`config.mk`:
```
export PLATFORM = ihp-sg13g2
export DESIGN_NAME = rf_write_arbiter
export DESIGN_NICKNAME = d
export VERILOG_FILES = /design/src/rtl/cpu_types_pkg.sv /design/src/rtl/rf_scoreboard.sv /design/src/rtl/rf_write_arbiter.sv
export SDC_FILE = /design/constraint.sdc
export NUM_CORES = 1
export LEC_CHECK = 0
export BUFFER_PORTS_ARGS = -buffer_cell sg13g2_buf_2
export CORE_ASPECT_RATIO = 0.8
export CORE_UTILIZATION = 42
export CTS_BUF_LIST = sg13g2_buf_2
export DETAILED_ROUTE_END_ITERATION = 12
export PLACE_DENSITY_LB_ADDON = 0.12
export SKIP_CTS_REPAIR_TIMING = 1
export SLEW_MARGIN = 20
export SYNTH_ARGS = -nofsm -noshare
export SYNTH_HDL_FRONTEND = slang
export SYNTH_SLANG_ARGS = --single-unit
export TNS_END_PERCENT = 100
```
`constraint.sdc`:
```
create_clock -name CLK -period 0.8 [get_ports CLK]
set_input_delay 0 -clock CLK [delete_from_list [all_inputs] [get_ports CLK]]
set_output_delay 0 -clock CLK [all_outputs]
set_load 0.03 [all_outputs]
```
`src/rtl/cpu_types_pkg.sv`:
```
// Shared CPU datapath types: register-file word, register selector and the
// write-port arbiter state.
package cpu_types_pkg;

  typedef logic [31:0] word_t;
  typedef logic [4:0]  regbits_t;

  typedef enum logic {
    ARB_A     = 1'b0,
    ARB_FORCE = 1'b1
  } arb_state_t;

  localparam int STARVE_CNT_W = 4;

endpackage

```
`src/rtl/rf_scoreboard.sv`:
```
// Pending-write scoreboard: one flag per register with an outstanding B write.
// Register 0 is never tracked; a set and clear on the same bit resolve to set.
module rf_scoreboard
  import cpu_types_pkg::*;
(
  input  logic       CLK,
  input  logic       nRST,
  input  logic       set_en,
  input  logic [4:0] set_sel,
  input  logic       clr_en,
  input  logic [4:0] clr_sel,
  output logic [31:0] busy
);

  word_t busy_reg;
  word_t busy_next;

  assign busy_next[0] = 1'b0;

  generate
    for (genvar gi = 1; gi < 32; gi++) begin : g_bit
      logic set_hit;
      logic clr_hit;
      assign set_hit = set_en && (set_sel == regbits_t'(gi));
      assign clr_hit = clr_en && (clr_sel == regbits_t'(gi));
      assign busy_next[gi] = set_hit | (busy_reg[gi] & ~clr_hit);
    end
  endgenerate

  always_ff @(posedge CLK, negedge nRST) begin
    if (!nRST) begin
      busy_reg <= '0;
    end else begin
      busy_reg <= busy_next;
    end
  end

  assign busy = busy_reg;

endmodule

```
`src/rtl/rf_write_arbiter.sv`:
```
// Arbitrates the single register-file write port between pipeline writeback (A)
// and a long-latency unit (B). Optional scoreboard under RF_WARB_SCOREBOARD_EN.
module rf_write_arbiter
  import cpu_types_pkg::*;
#(
  parameter int STARVE_LIMIT = 4
) (
  input  logic        CLK,
  input  logic        nRST,
  input  logic        a_valid,
  output logic        a_ready,
  input  logic [4:0]  a_wsel,
  input  logic [31:0] a_wdat,
  input  logic        b_valid,
  output logic        b_ready,
  input  logic [4:0]  b_wsel,
  input  logic [31:0] b_wdat,
  input  logic        b_issue,
  input  logic [4:0]  b_issue_sel,
  output logic        rf_WEN,
  output logic [4:0]  rf_wsel,
  output logic [31:0] rf_wdat,
  output logic [31:0] busy
);

  localparam logic [STARVE_CNT_W-1:0] LIMIT = STARVE_CNT_W'(STARVE_LIMIT);

  arb_state_t                state_reg;
  logic [STARVE_CNT_W-1:0]   starve_reg;
  logic [STARVE_CNT_W-1:0]   starve_next;
  logic                      force_next;
  logic                      collision;
  logic                      a_fire;
  logic                      b_fire;
  logic                      rf_wen_reg;
  regbits_t                  rf_wsel_reg;
  word_t                     rf_wdat_reg;

  // Same nonzero destination: A is younger, so B can retire silently alongside it.
  always_comb begin
    collision = a_valid && b_valid && (a_wsel == b_wsel) && (a_wsel != 5'd0);
    a_ready   = (state_reg == ARB_A);
    b_ready   = (state_reg == ARB_FORCE) || !a_valid || collision;
    a_fire    = a_valid && a_ready;
    b_fire    = b_valid && b_ready;
  end

  always_comb begin
    starve_next = starve_reg;
    if (!b_valid || b_fire) begin
      starve_next = '0;
    end else if (starve_reg < LIMIT) begin
      starve_next = starve_reg + 1'b1;
    end
    force_next = (state_reg == ARB_A) && b_valid && !b_fire && (starve_next == LIMIT);
  end

  always_ff @(posedge CLK, negedge nRST) begin
    if (!nRST) begin
      state_reg   <= ARB_A;
      starve_reg  <= '0;
      rf_wen_reg  <= 1'b0;
      rf_wsel_reg <= '0;
      rf_wdat_reg <= '0;
    end else begin
      starve_reg <= starve_next;
      state_reg  <= force_next ? ARB_FORCE : ARB_A;
      // A wins the port whenever it fires; on a collision B's data is discarded.
      if (a_fire) begin
        rf_wen_reg  <= (a_wsel != 5'd0);
        rf_wsel_reg <= a_wsel;
        rf_wdat_reg <= a_wdat;
      end else if (b_fire) begin
        rf_wen_reg  <= (b_wsel != 5'd0);
        rf_wsel_reg <= b_wsel;
        rf_wdat_reg <= b_wdat;
      end else begin
        rf_wen_reg  <= 1'b0;
      end
    end
  end

  assign rf_WEN  = rf_wen_reg;
  assign rf_wsel = rf_wsel_reg;
  assign rf_wdat = rf_wdat_reg;

`ifdef RF_WARB_SCOREBOARD_EN
  rf_scoreboard u_scoreboard (
    .CLK     (CLK),
    .nRST    (nRST),
    .set_en  (b_issue && (b_issue_sel != 5'd0)),
    .set_sel (b_issue_sel),
    .clr_en  (b_fire),
    .clr_sel (b_wsel),
    .busy    (busy)
  );
`else
  logic unused_issue;
  assign unused_issue = ^{b_issue, b_issue_sel};
  assign busy = '0;
`endif

endmodule
```
## Word level (Yosys, flattened, before mapping)

Index checks and enable logic that the tools add are counted.

| storage, ports and cells | value |
|---|---|
| word-level logic and storage cells | 36 |
| bits in latches | 0 |
| bits in writable memories | 0 |
| memory bits (read-only) | 0 |
| register bits after elaboration | 43 |
| memories | 0 |
| input port bits | 84 |

| cells by class | value |
|---|---|
| equality and inequality tests | 2 |
| shift operators | 0 |
| divide/modulo/power cells | 0 |
| $mul | 0 |
| reductions and logical operators | 17 |
| $add $sub $neg | 1 |
| muxes and demuxes | 9 |
| bitwise gates (word level) | 1 |
| order comparisons | 1 |

Operators by type and width:

| kind | count |
|---|---|
| 32-bit 2-to-1 mux | 2 |
| 5-bit 2-to-1 mux | 2 |
| 5-bit nonzero test | 2 |
| 1-bit logical AND | 8 |
| 4-bit 2-to-1 mux | 2 |
| 5-bit equality test | 1 |
| 4-bit by 1-bit adder with 4-bit output, second input constant | 1 |
| 4-bit by 3-bit equality test with 1-bit output, second input constant | 1 |
| 4-bit by 3-bit less-than comparator with 1-bit output, second input constant | 1 |
| 1-bit zero test | 3 |
| 1-bit logical OR | 3 |
| 1-bit 2-to-1 mux | 3 |
| 2-bit nonzero test | 1 |
| 1-bit NOT | 1 |

## Logic depth before layout (Yosys ltp)

Gate-level depths: netlist of run 1.

| depth | value |
|---|---|
| depth in word-level cells | 10 |
| depth in mapped cells | 6 |
| mapped depth without buffers | 3 |

## Least setup slack after synthesis of run 1

Ideal clock, no wire load.

| timing | value |
|---|---|
| kind | register -> register |
| from | register state_reg |
| to | register rf_wdat_reg[10] (netlist: rf_wdat[10]) |
| stages on the path, launching flop included | 6 |
| library setup time | 128 ps |
| arrival time | 665 ps |
| clock period less this slack | 793 ps |
| required time | 672 ps |
| setup slack | 7 ps |
| path through | dfrbpq_1 -> nand2b_1 -> buf_1 -> buf_2 -> buf_1 -> a21oi_1 |

| on the way | value |
|---|---|
| cells in the longest elaborated chain, start to end | 4 |

Ends and longest elaborated chain:

| element | line | text |
|---|---|---|
| from (decl) | rf_write_arbiter.sv:28 | `arb_state_t state_reg;` |
| from (signal assigned) | rf_write_arbiter.sv:67 | `state_reg <= force_next ? ARB_FORCE : ARB_A;` |
| 1-bit logical OR (2 in series) | rf_write_arbiter.sv:43 | `b_ready = (state_reg == ARB_FORCE) \|\| !a_valid \|\| collision;` |
| 1-bit logical AND | rf_write_arbiter.sv:45 | `b_fire = b_valid && b_ready;` |
| 2-bit nonzero test (no line) | - |  |
| to (signal assigned) | rf_write_arbiter.sv:72 | `rf_wdat_reg <= a_wdat;` |
| to (signal assigned) | rf_write_arbiter.sv:76 | `rf_wdat_reg <= b_wdat;` |
| to (decl) | rf_write_arbiter.sv:37 | `word_t rf_wdat_reg;` |

Parallel ways exist; a longest one is shown, timed or not.
A chain may end at the register's enable or synchronous reset.

## Worst setup path in the final report of run 1

| timing | value |
|---|---|
| from | register state_reg |
| to | output b_ready |

| on the way | value |
|---|---|
| cells in the longest elaborated chain, start to end | 2 |

Ends and longest elaborated chain:

| element | line | text |
|---|---|---|
| 1-bit logical OR (2 in series) | rf_write_arbiter.sv:43 |  |
| to (decl) | rf_write_arbiter.sv:15 | `output logic b_ready,` |

Every way passes these cells.

==> impl_metrics.ini, run 1 <==
[synth]
synth.area.top_cells = dfrbpq_1, a21oi_1, and2_1, buf_1, nor2_1
synthFlopType = dfrbpq_1
synth_area_sq_um = 4180
yosysTopAreaCell = dfrbpq_1
synth_cell_types = 25
synth.avg_cell_area_sq_um = 15.1
synthCells = 277
seq_area_frac_synth_pct = 50.4
yosys_warnings = 1
synth_top_area_share_pct = 50.4
ys_ff_latch = 43

[detailed_routing]
drt_iter0_drc = 107
wl_per_cell_um = 23.6
totalWireLength_um = 11900
dr_wl_metal4_um = 263
viasPerCell = 5.04
metal3_length_um = 5350
route.vias.total = 2552
route.detailed.drc = 0
final_antenna_net_count = 0
firstDrtPassIters = 5
wl_metal2_um = 6330

[grt]
grt_pass1_wl_um = 15600
antenna_found_initial = 0
grt_max_degree = 9
grtUsageTotal_pct = 7.71
grt_overflow = 0
grt_pass1_vias = 2383

[clocking]
insertion_delay_ns = 0.26
root_buffer = buf_2
htreeDepth = 3
cts_made_buffers = 9
cts_max_path_buffers = 2
cts_tree = built
clkSinkCount = 43
path_clk_slew_ns = 0.07

[sta]
tightest_slew_ns = 0.220
fmax_mhz = 1060
hold_ws_ns = 0.0179
setup_viol = 11
drv_fanout = 0
timing.clock.skew_ns = 0.00498
finalHoldViolations = 0
slew_viol_final = 0
fin_ws_ns = -0.144
fin_crit_ns = 0.944
rsz0062_at_grt = true
post-route-period-util_pct = 118
max_slew_margin_pct = 91.2

[placed_design]
dpl_cell_area_sq_um = 5440
port_buffers = 117
place_ws_ns = 0.00772
hpwl_um = 8680
place.gp.congestion = 0.548

[floorplan]
die_h_um = 124
ioPinCount = 156
tapCellCount = 0
rows = 23
die_w_um = 147
start_util_pct = 43.4
dieArea_sq_um = 18200
core-area_sq_um = 9640

[critical_path]
crit_type = register to output pin
worst-path-max-fanout = 5
critical_path_required_ns = 0.80
critPathArrivalTime_ns = 0.94
end_kind = output pin
critPathLaunchType = register

[power]
power_density_nw_per_um2 = 722
vdd_drop_max_uv = 10300
cellLeakagePower_nw = 234
finalPower_mw = 4.94

[final_layout]
post-route-util_pct = 71.1
diodes = 0
largest_register_ffs = 32
multiInputGateArea_sq_um = 1670
num-fill-cells = 450
drive_gt1_share_pct = 30.6
final_area_sq_um = 6850
syn_to_final_growth_pct = 63.8
nets = 587
seq_area_sq_um = 2110

[outcome]
outcome = finished, violations left
failed_checks = setup timing

[hold_path]
hold_class = input port to register

[run]
drv_cap = 0
[path summary, 6_finish.rpt]
| check | endpoint | from | cells after the start | slack (ns) |
|---|---|---|---|---|
| setup reg to reg | rf_wsel[2]$_DFFE_PN0P_ | state_reg$_DFF_PN0_ | 6 | -0.05 |
| hold reg to reg | starve_reg[3]$_DFF_PN0_ | starve_reg[3]$_DFF_PN0_ | 2 | 0.33 |
| hold / removal | rf_wdat[4]$_DFFE_PN0P_ | b_wdat[4] | 4 | 0.02 |
| max in group asynchronous | rf_wdat[26]$_DFFE_PN0P_ | nRST | 4 | 0.14 |
| min in group asynchronous | rf_wdat[17]$_DFFE_PN0P_ | nRST | 2 | 0.35 |
| setup / recovery | b_ready | state_reg$_DFF_PN0_ | 5 | -0.14 |
[through the flow]
stage,TNS [ns],cells
6_report,-0.409,506
5_1_grt,-1.79,506
4_1_cts,-0.254,432
3_5_place_dp,0,418
3_3_place_gp,0,418
2_1_floorplan,0,308
[worst max-delay path, cell delays in order, from the launching register on]
cell and delay, ns:
dfrbpq_2 0.20, nand2b_2 0.12, buf_8 0.09, buf_8 0.07, a21o_1 0.12, buf_8 0.09
[cells in the mapped netlist, types with 2 or more instances]
master / count
xor2_1: 4
buf_1: 43
nand2_1: 3
or2_1: 2
a21oi_1: 75
nor2_1: 36
nor4_2: 2
a221oi_1: 5
o21ai_1: 3
buf_2: 5
inv_1: 4
dfrbpq_1: 43
nand2b_1: 2
a21o_1: 2
nand3b_1: 2
and2_1: 35
or3_1: 3
[kinds of logic (layout without fill, tap and decap cells)]
logic type / after synthesis / count (layout) / share of synthesized area, %
flip-flops: 43 / 43 / 50.4
buffers and inverters: 54 / 252 / 9.59
other: 1 / 32 / 0.174
multiplexers: 1 / 1 / 0.434
XOR/XNOR: 4 / 4 / 1.39
AO/OA/AOI/OAI: 85 / 85 / 19.3
AND/OR/NAND/NOR: 89 / 89 / 18.8
[layout by cell type, fill, tap and decap left out, types with 2 or more instances in the layout]
master         count
and2_1            35
a21oi_1           75
nor2_1            36
buf_4              5
xor2_1             4
a221oi_1           5
inv_1              9
a21o_1             2
buf_1             23
o21ai_1            3
nor4_2             2
or3_1              3
nand3b_1           2
dfrbpq_1          40
buf_8              5
nand2_1            3
dfrbpq_2           3
dlygate4sd3_1     72
buf_2            137
tielo             32
or2_1              2
[area by class of cell]
| type | count | share of cell area (%) |
|---|---|---|
| repair buffers | 233 | 39.3 |
| clock buffers | 9 | 1.19 |
| tie cells | 32 | 3.39 |
| flip-flops and latches | 43 | 30.8 |
| clock inverters | 5 | 0.397 |
| inverters | 5 | 0.424 |
| multi-input cells | 179 | 24.4 |
[power breakdown]
group	total [mW]	internal [mW]	switching, mW
Clock	0.706	0.241	0.465
Combinational	1.15	0.551	0.596
Sequential	3.09	3.03	0.0617
[layer usage]
metal	GRT usage (%)	vias up	part of all wire, %
Metal5	0	-	0
Metal4	0	0	2.2
Metal3	13.7	49	45
Metal2	17.6	1145	53
Metal1	-	1358	-
Note: power is estimated with default switching activity, not from simulation.
==> inputs of run 2 (changes only) <==
--- a/config.mk
+++ b/config.mk
@@ -5,9 +5,12 @@
 export SDC_FILE = /design/constraint.sdc
 export NUM_CORES = 1
 export LEC_CHECK = 0
+export ABC_AREA = 1
 export BUFFER_PORTS_ARGS = -buffer_cell sg13g2_buf_2
+export CELL_PAD_IN_SITES_DETAIL_PLACEMENT = 0
+export CELL_PAD_IN_SITES_GLOBAL_PLACEMENT = 1
 export CORE_ASPECT_RATIO = 0.8
-export CORE_UTILIZATION = 42
+export CORE_UTILIZATION = 30
 export CTS_BUF_LIST = sg13g2_buf_2
 export DETAILED_ROUTE_END_ITERATION = 12
 export PLACE_DENSITY_LB_ADDON = 0.12
==> run 2 against run 1 <==
  * The flow still finishes with violations (setup timing)
  * Design area grew 3.0%
  * Cell count up 3.4%
  * Register-to-register slack lost 0.04 ns
  * Critical path depth increased by 2
  * Non-clock buffer count grew 10
  * Count of clock-buffer cells in the layout stayed put
  * Sequential power about the same
  * First-iteration DRC count is 22% higher
==> impl_metrics.ini, run 2 <==
[final_layout]
drive_gt1_share_pct = 31.0
diodes = 0
num-fill-cells = 780
syn_to_final_growth_pct = 69.2
mostFrequentLayoutCells = buf_2, nand3_1, dlygate4sd3_1, dfrbpq_1, nand2_1
layout_commonest_cell = buf_2
largest_register_ffs = 32
final_cells = 523
nets = 604
post-route-util_pct = 52.6

[placed_design]
dp.cells = 428
port_buffers = 117
place.gp.congestion = 0.542
hpwl_um = 9520

[synth]
yosysMostFrequentCell = nand3_1
synthFlopType = dfrbpq_1
synth.avg_cell_area_sq_um = 14.6
yosys_warnings = 1
synth_top_area_share_pct = 50.5
yosysTopAreaCell = dfrbpq_1
seq_area_frac_synth_pct = 50.5
synthTopCellsByCount = nand3_1, buf_1, dfrbpq_1
synthCells = 285
synth_area_sq_um = 4170
synth_cell_types = 22
synth.area.top_cells = dfrbpq_1, nand3_1, buf_1, nand2_1, o21ai_1
ys_ff_latch = 43

[grt]
grtUsageTotal_pct = 6.66
antenna_found_initial = 0
grt_pass1_vias = 2546
grt_overflow = 0
grt_pass1_wl_um = 17000
grt_max_degree = 9

[floorplan]
tapCellCount = 0
die_h_um = 140
core-area_sq_um = 13400
ioPinCount = 156
start_util_pct = 31.1
die_w_um = 167
rows = 27
dieArea_sq_um = 23400

[clocking]
insertion_delay_ns = 0.27
cts_tree = built
root_buffer = buf_2
path_clk_slew_ns = 0.07
htreeDepth = 3
clkSinkCount = 43
cts_made_buffers = 9
cts_max_path_buffers = 2

[critical_path]
crit_type = register to output pin
startpoint = state_reg$_DFF_PN0_
worst-path-max-fanout = 4
critPathLaunchType = register
rr_worst_depth = 8
end_kind = output pin
r2r-start = state_reg$_DFF_PN0_
critPathArrivalTime_ns = 0.91
critical_path_required_ns = 0.80

[sta]
setup_viol = 41
drv_fanout = 0
fmax_mhz = 1090
rsz0062_at_grt = true
slew_viol_final = 0
fin_ws_ns = -0.114
timing.clock.skew_ns = 0.00575
tightest_slew_ns = 0.235
hold_ws_ns = 0.0468
fin_setup_tns_ns = -1.43
fin_crit_ns = 0.914
post-route-period-util_pct = 114
max_slew_margin_pct = 90.6
finalHoldViolations = 0

[hold_path]
min_from = a_wsel[0]
hold_class = input port to register
worstHoldPathCells = 5

[detailed_routing]
viasPerCell = 4.96
wl_metal2_um = 7210
top_layer_used = Metal4
wl_per_cell_um = 24.6
totalWireLength_um = 12900
firstDrtPassIters = 4
metal3_length_um = 5570
route.vias.total = 2595
drt_iter0_drc = 131
route.detailed.drc = 0
dr_wl_metal4_um = 84
final_antenna_net_count = 0

[run]
drv_cap = 0

[power]
cellLeakagePower_nw = 455
vdd_drop_max_uv = 6530
power_density_nw_per_um2 = 715

[outcome]
failed_checks = setup timing
outcome = finished, violations left
==> run 2: cell count changes after synthesis, moves of 5 or more <==
cell	delta
a21oi_1	-73
a221oi_1	-5
a22oi_1	+5
and2_1	-35
inv_1	+6
nand2_1	+36
nand3_1	+98
nor2_1	-28
==> run 2: cells by family after synthesis <==
| group | share of synthesized area, % |
|---|---|
| AOI/OAI and AO/OA | 3.26 |
| and+or+nand+nor | 33.1 |
| other | 0.174 |
| DFF | 50.5 |
| buffers and inverters | 11.2 |
| xor gates and xnor gates | 1.74 |
==> run 2: worst paths after layout <==
path / end / slack (ns)
hold reg to reg: starve_reg[3]$_DFF_PN0_ / 0.31
min in group asynchronous: rf_wsel[0]$_DFFE_PN0P_ / 0.34
setup / recovery: b_ready / -0.11
setup reg to reg: rf_wdat[8]$_DFFE_PN0P_ / -0.09
hold / removal: rf_WEN$_DFF_PN0_ / 0.05
max in group asynchronous: rf_wdat[20]$_DFFE_PN0P_ / 0.15
==> run 2: layout make-up <==
type	count	area, sq um	area share (%)
multi-input combinational	178	1590	22.6
inverter	13	85.3	1.21
sequential	43	2110	29.9
clock inverter	5	27.2	0.386
tie	32	232	3.29
timing repair buffer	243	2930	41.5
clock buffer	9	81.6	1.16
==> run 2: routing by layer <==
layer	global-route usage, %	up-vias
Metal3	11.2	23
Metal4	0	0
Metal5	0	-
Metal1	-	1404
Metal2	16.0	1168
==> run 2: power by group <==
group / internal (mW) / switching, mW
clock network: 0.241 / 0.503
logic: 0.576 / 0.612
registers: 3.05 / 0.0586
==> run 2: metrics by stage <==
step / instance area [sq um] / setup WS, ns / power (mW)
floorplan: 4400 / 0.000708 / 3.66
finish: 7050 / -0.114 / 5.05
global route: 7050 / -0.228 / 5.26
detailed placement: 5590 / -0.0275 / 4.09
CTS: 5700 / -0.268 / 4.81
global placement: 5590 / -0.0240 / 4.09
==> run 2: critical path, stage by stage (launching register included) <==
cell      delay [ns]
dfrbpq_1        0.19
inv_2           0.03
nand2_2         0.07
buf_8           0.09
a21oi_2         0.07
buf_1           0.08
inv_2           0.03
buf_8           0.08
==> inputs of run 3 (changes only) <==
==> constraint.sdc (replaced) <==
create_clock -name CLK -period 0.8 [get_ports CLK]
set_input_delay 0 -clock CLK [delete_from_list [all_inputs] [get_ports CLK]]
set_output_delay 0 -clock CLK [all_outputs]
set_load 0.01 [all_outputs]
==> run 3 against run 2 <==
  * The run still ends with setup timing unresolved
  * Cell count grew 1.9%
  * Fmax grew 2.5%
  * Die area is the same
  * Utilization grew 0.46 points
  * Total power shrank 4.2%
  * First-iteration DRC count shrank 26%
  * Sequential cell count is the same
  * Routed wire length shrank 3.1%
  * Global-route usage shrank 0.064 points
  * Register-to-register slack is essentially flat
  * Setup slack gained 0.023 ns
  * Sequential power is essentially flat
  * Largest cell class unchanged
  * Highest routed layer unchanged
==> impl_metrics.ini, run 3 (synthesis results as in run 2) <==
[outcome]
outcome = finished, violations left
failed_checks = setup timing

[placed_design]
port_buffers = 117
dpl_cell_area_sq_um = 5630
hpwl_um = 9720
place.gp.congestion = 0.550
place_ws_ns = -0.0771

[clocking]
htreeDepth = 3
cts_max_path_buffers = 2
cts_made_buffers = 9
root_buffer = buf_2
path_clk_slew_ns = 0.07
insertion_delay_ns = 0.26
clkSinkCount = 43
cts_tree = built

[critical_path]
end_kind = register
worst-path-max-fanout = 8
critPathLaunchType = register
critical_path.top_delay_family = buffers and inverters
crit_type = register to register
cp_common_cell = buf_8
crit_buf_inv = 5
path_cells = inv_2 > nand2_2 > buf_8 > buf_1 > buf_8 > buf_8 > nand3_1 > nand3_1
critical_path_required_ns = 0.93
slowest_delay_ns = 0.19
cpMaxStageDelayCell = dfrbpq_1
critPathArrivalTime_ns = 1.02

[power]
switching_power_uw = 961
power_density_nw_per_um2 = 680
cellInternalPower_mw = 3.88
p_clk_share_pct = 15.0
cellLeakagePower_nw = 452
vdd_drop_max_uv = 20900
seqPwrFrac_pct = 64.4
finalPower_mw = 4.84
power_frac_comb_pct = 20.6
power.share.switching_pct = 19.9

[sta]
fin_ws_ns = -0.0915
slew_viol_final = 0
fin_crit_ns = 0.891
max_slew_margin_pct = 92.5
timing.clock.skew_ns = 0.0110
drv_fanout = 0
post-route-period-util_pct = 111
tightest_slew_ns = 0.189
finalHoldViolations = 0
setup_viol = 22
rsz0062_at_grt = true
fmax_mhz = 1120

[detailed_routing]
dr_wl_metal4_um = 81
wl_per_cell_um = 23.4
final_antenna_net_count = 0
viasPerCell = 4.75
firstDrtPassIters = 4
totalWireLength_um = 12500
route.detailed.drc = 0
wl_metal2_um = 6850
drt_iter0_drc = 97
metal3_length_um = 5530
route.vias.total = 2534

[floorplan]
dieArea_sq_um = 23400
rows = 27
core-area_sq_um = 13400
start_util_pct = 31.1
die_h_um = 140
die_w_um = 167
ioPinCount = 156
tapCellCount = 0

[grt]
grt_pass1_wl_um = 16900
grt_pass1_vias = 2529
grt_overflow = 0
grt_max_degree = 9
antenna_found_initial = 0
grtUsageTotal_pct = 6.60

[hold_path]
hold_class = input port to register

[final_layout]
nets = 614
syn_to_final_growth_pct = 70.7
largest_register_ffs = 32
diodes = 0
mostFrequentLayoutCells = buf_2, nand3_1, dlygate4sd3_1, dfrbpq_1, nand2_1
post-route-util_pct = 53.0
final_area_sq_um = 7120
drive_gt1_share_pct = 31.3
layout_commonest_cell = buf_2

[run]
drv_cap = 0
==> run 3: cell count changes in the layout (fill, tap and decap cells not counted), sizes merged <==
cell / delta
buf: +11
dlygate4sd3: -1
==> run 3: per-layer routing <==
layer / vias to the layer above / part of all wire, % / GRT usage, %
Metal4: 0 / 0.65 / 0
Metal1: 1420 / - / -
Metal5: - / 0 / 0
Metal2: 1096 / 55 / 15.5
Metal3: 18 / 44 / 11.4
==> run 3: path summary, 6_finish.rpt <==
check	startpoint	cells past startpoint	slack, ns	to
setup / recovery	state_reg$_DFF_PN0_	8	-0.09	rf_wdat[25]$_DFFE_PN0P_
setup reg to reg	state_reg$_DFF_PN0_	8	-0.09	rf_wdat[25]$_DFFE_PN0P_
min in group asynchronous	nRST	2	0.34	rf_wsel[1]$_DFFE_PN0P_
max in group asynchronous	nRST	4	0.18	starve_reg[2]$_DFF_PN0_
hold reg to reg	rf_wsel[2]$_DFFE_PN0P_	2	0.31	rf_wsel[2]$_DFFE_PN0P_
hold / removal	a_wsel[2]	4	0.04	rf_wsel[2]$_DFFE_PN0P_
==> run 3: power by group through the flow <==
| stage | Sequential [mW] | Clock (mW) | Combinational [mW] |
|---|---|---|---|
| floorplan | 3.19 | 0 | 0.283 |
| global placement | 3.16 | 0 | 0.737 |
| detailed placement | 3.16 | 0 | 0.737 |
| CTS | 3.11 | 0.753 | 0.741 |
| global route | 3.12 | 0.831 | 1.09 |
| finish | 3.11 | 0.725 | 0.998 |
==> run 3: metrics by stage <==
stage | hold WS, ns | TNS, ns | std cells
2_1_floorplan | 0.0970 | 0 | 316
3_3_place_gp | 0.197 | -0.0245 | 437
3_5_place_dp | 0.200 | -0.522 | 438
4_1_cts | -0.0861 | -0.932 | 452
5_1_grt | 0.0131 | -3.17 | 533
6_report | 0.0402 | -0.946 | 533
==> run 3: worst min-delay path: cells and delay by family <==
kind                   cells  cell delay, ns
AO/OA/AOI/OAI              2            0.13
buffers and inverters      2            0.15
==> run 3: final cells by class <==
cell class              count  area, sq um
fillers                   776         6310
repair buffers            253         3000
flip-flops and latches     43         2110
multi-input cells         178         1590
tie cells                  32          232
clock buffers               9         81.6
inverters                  13         79.8
clock inverters             5         27.2
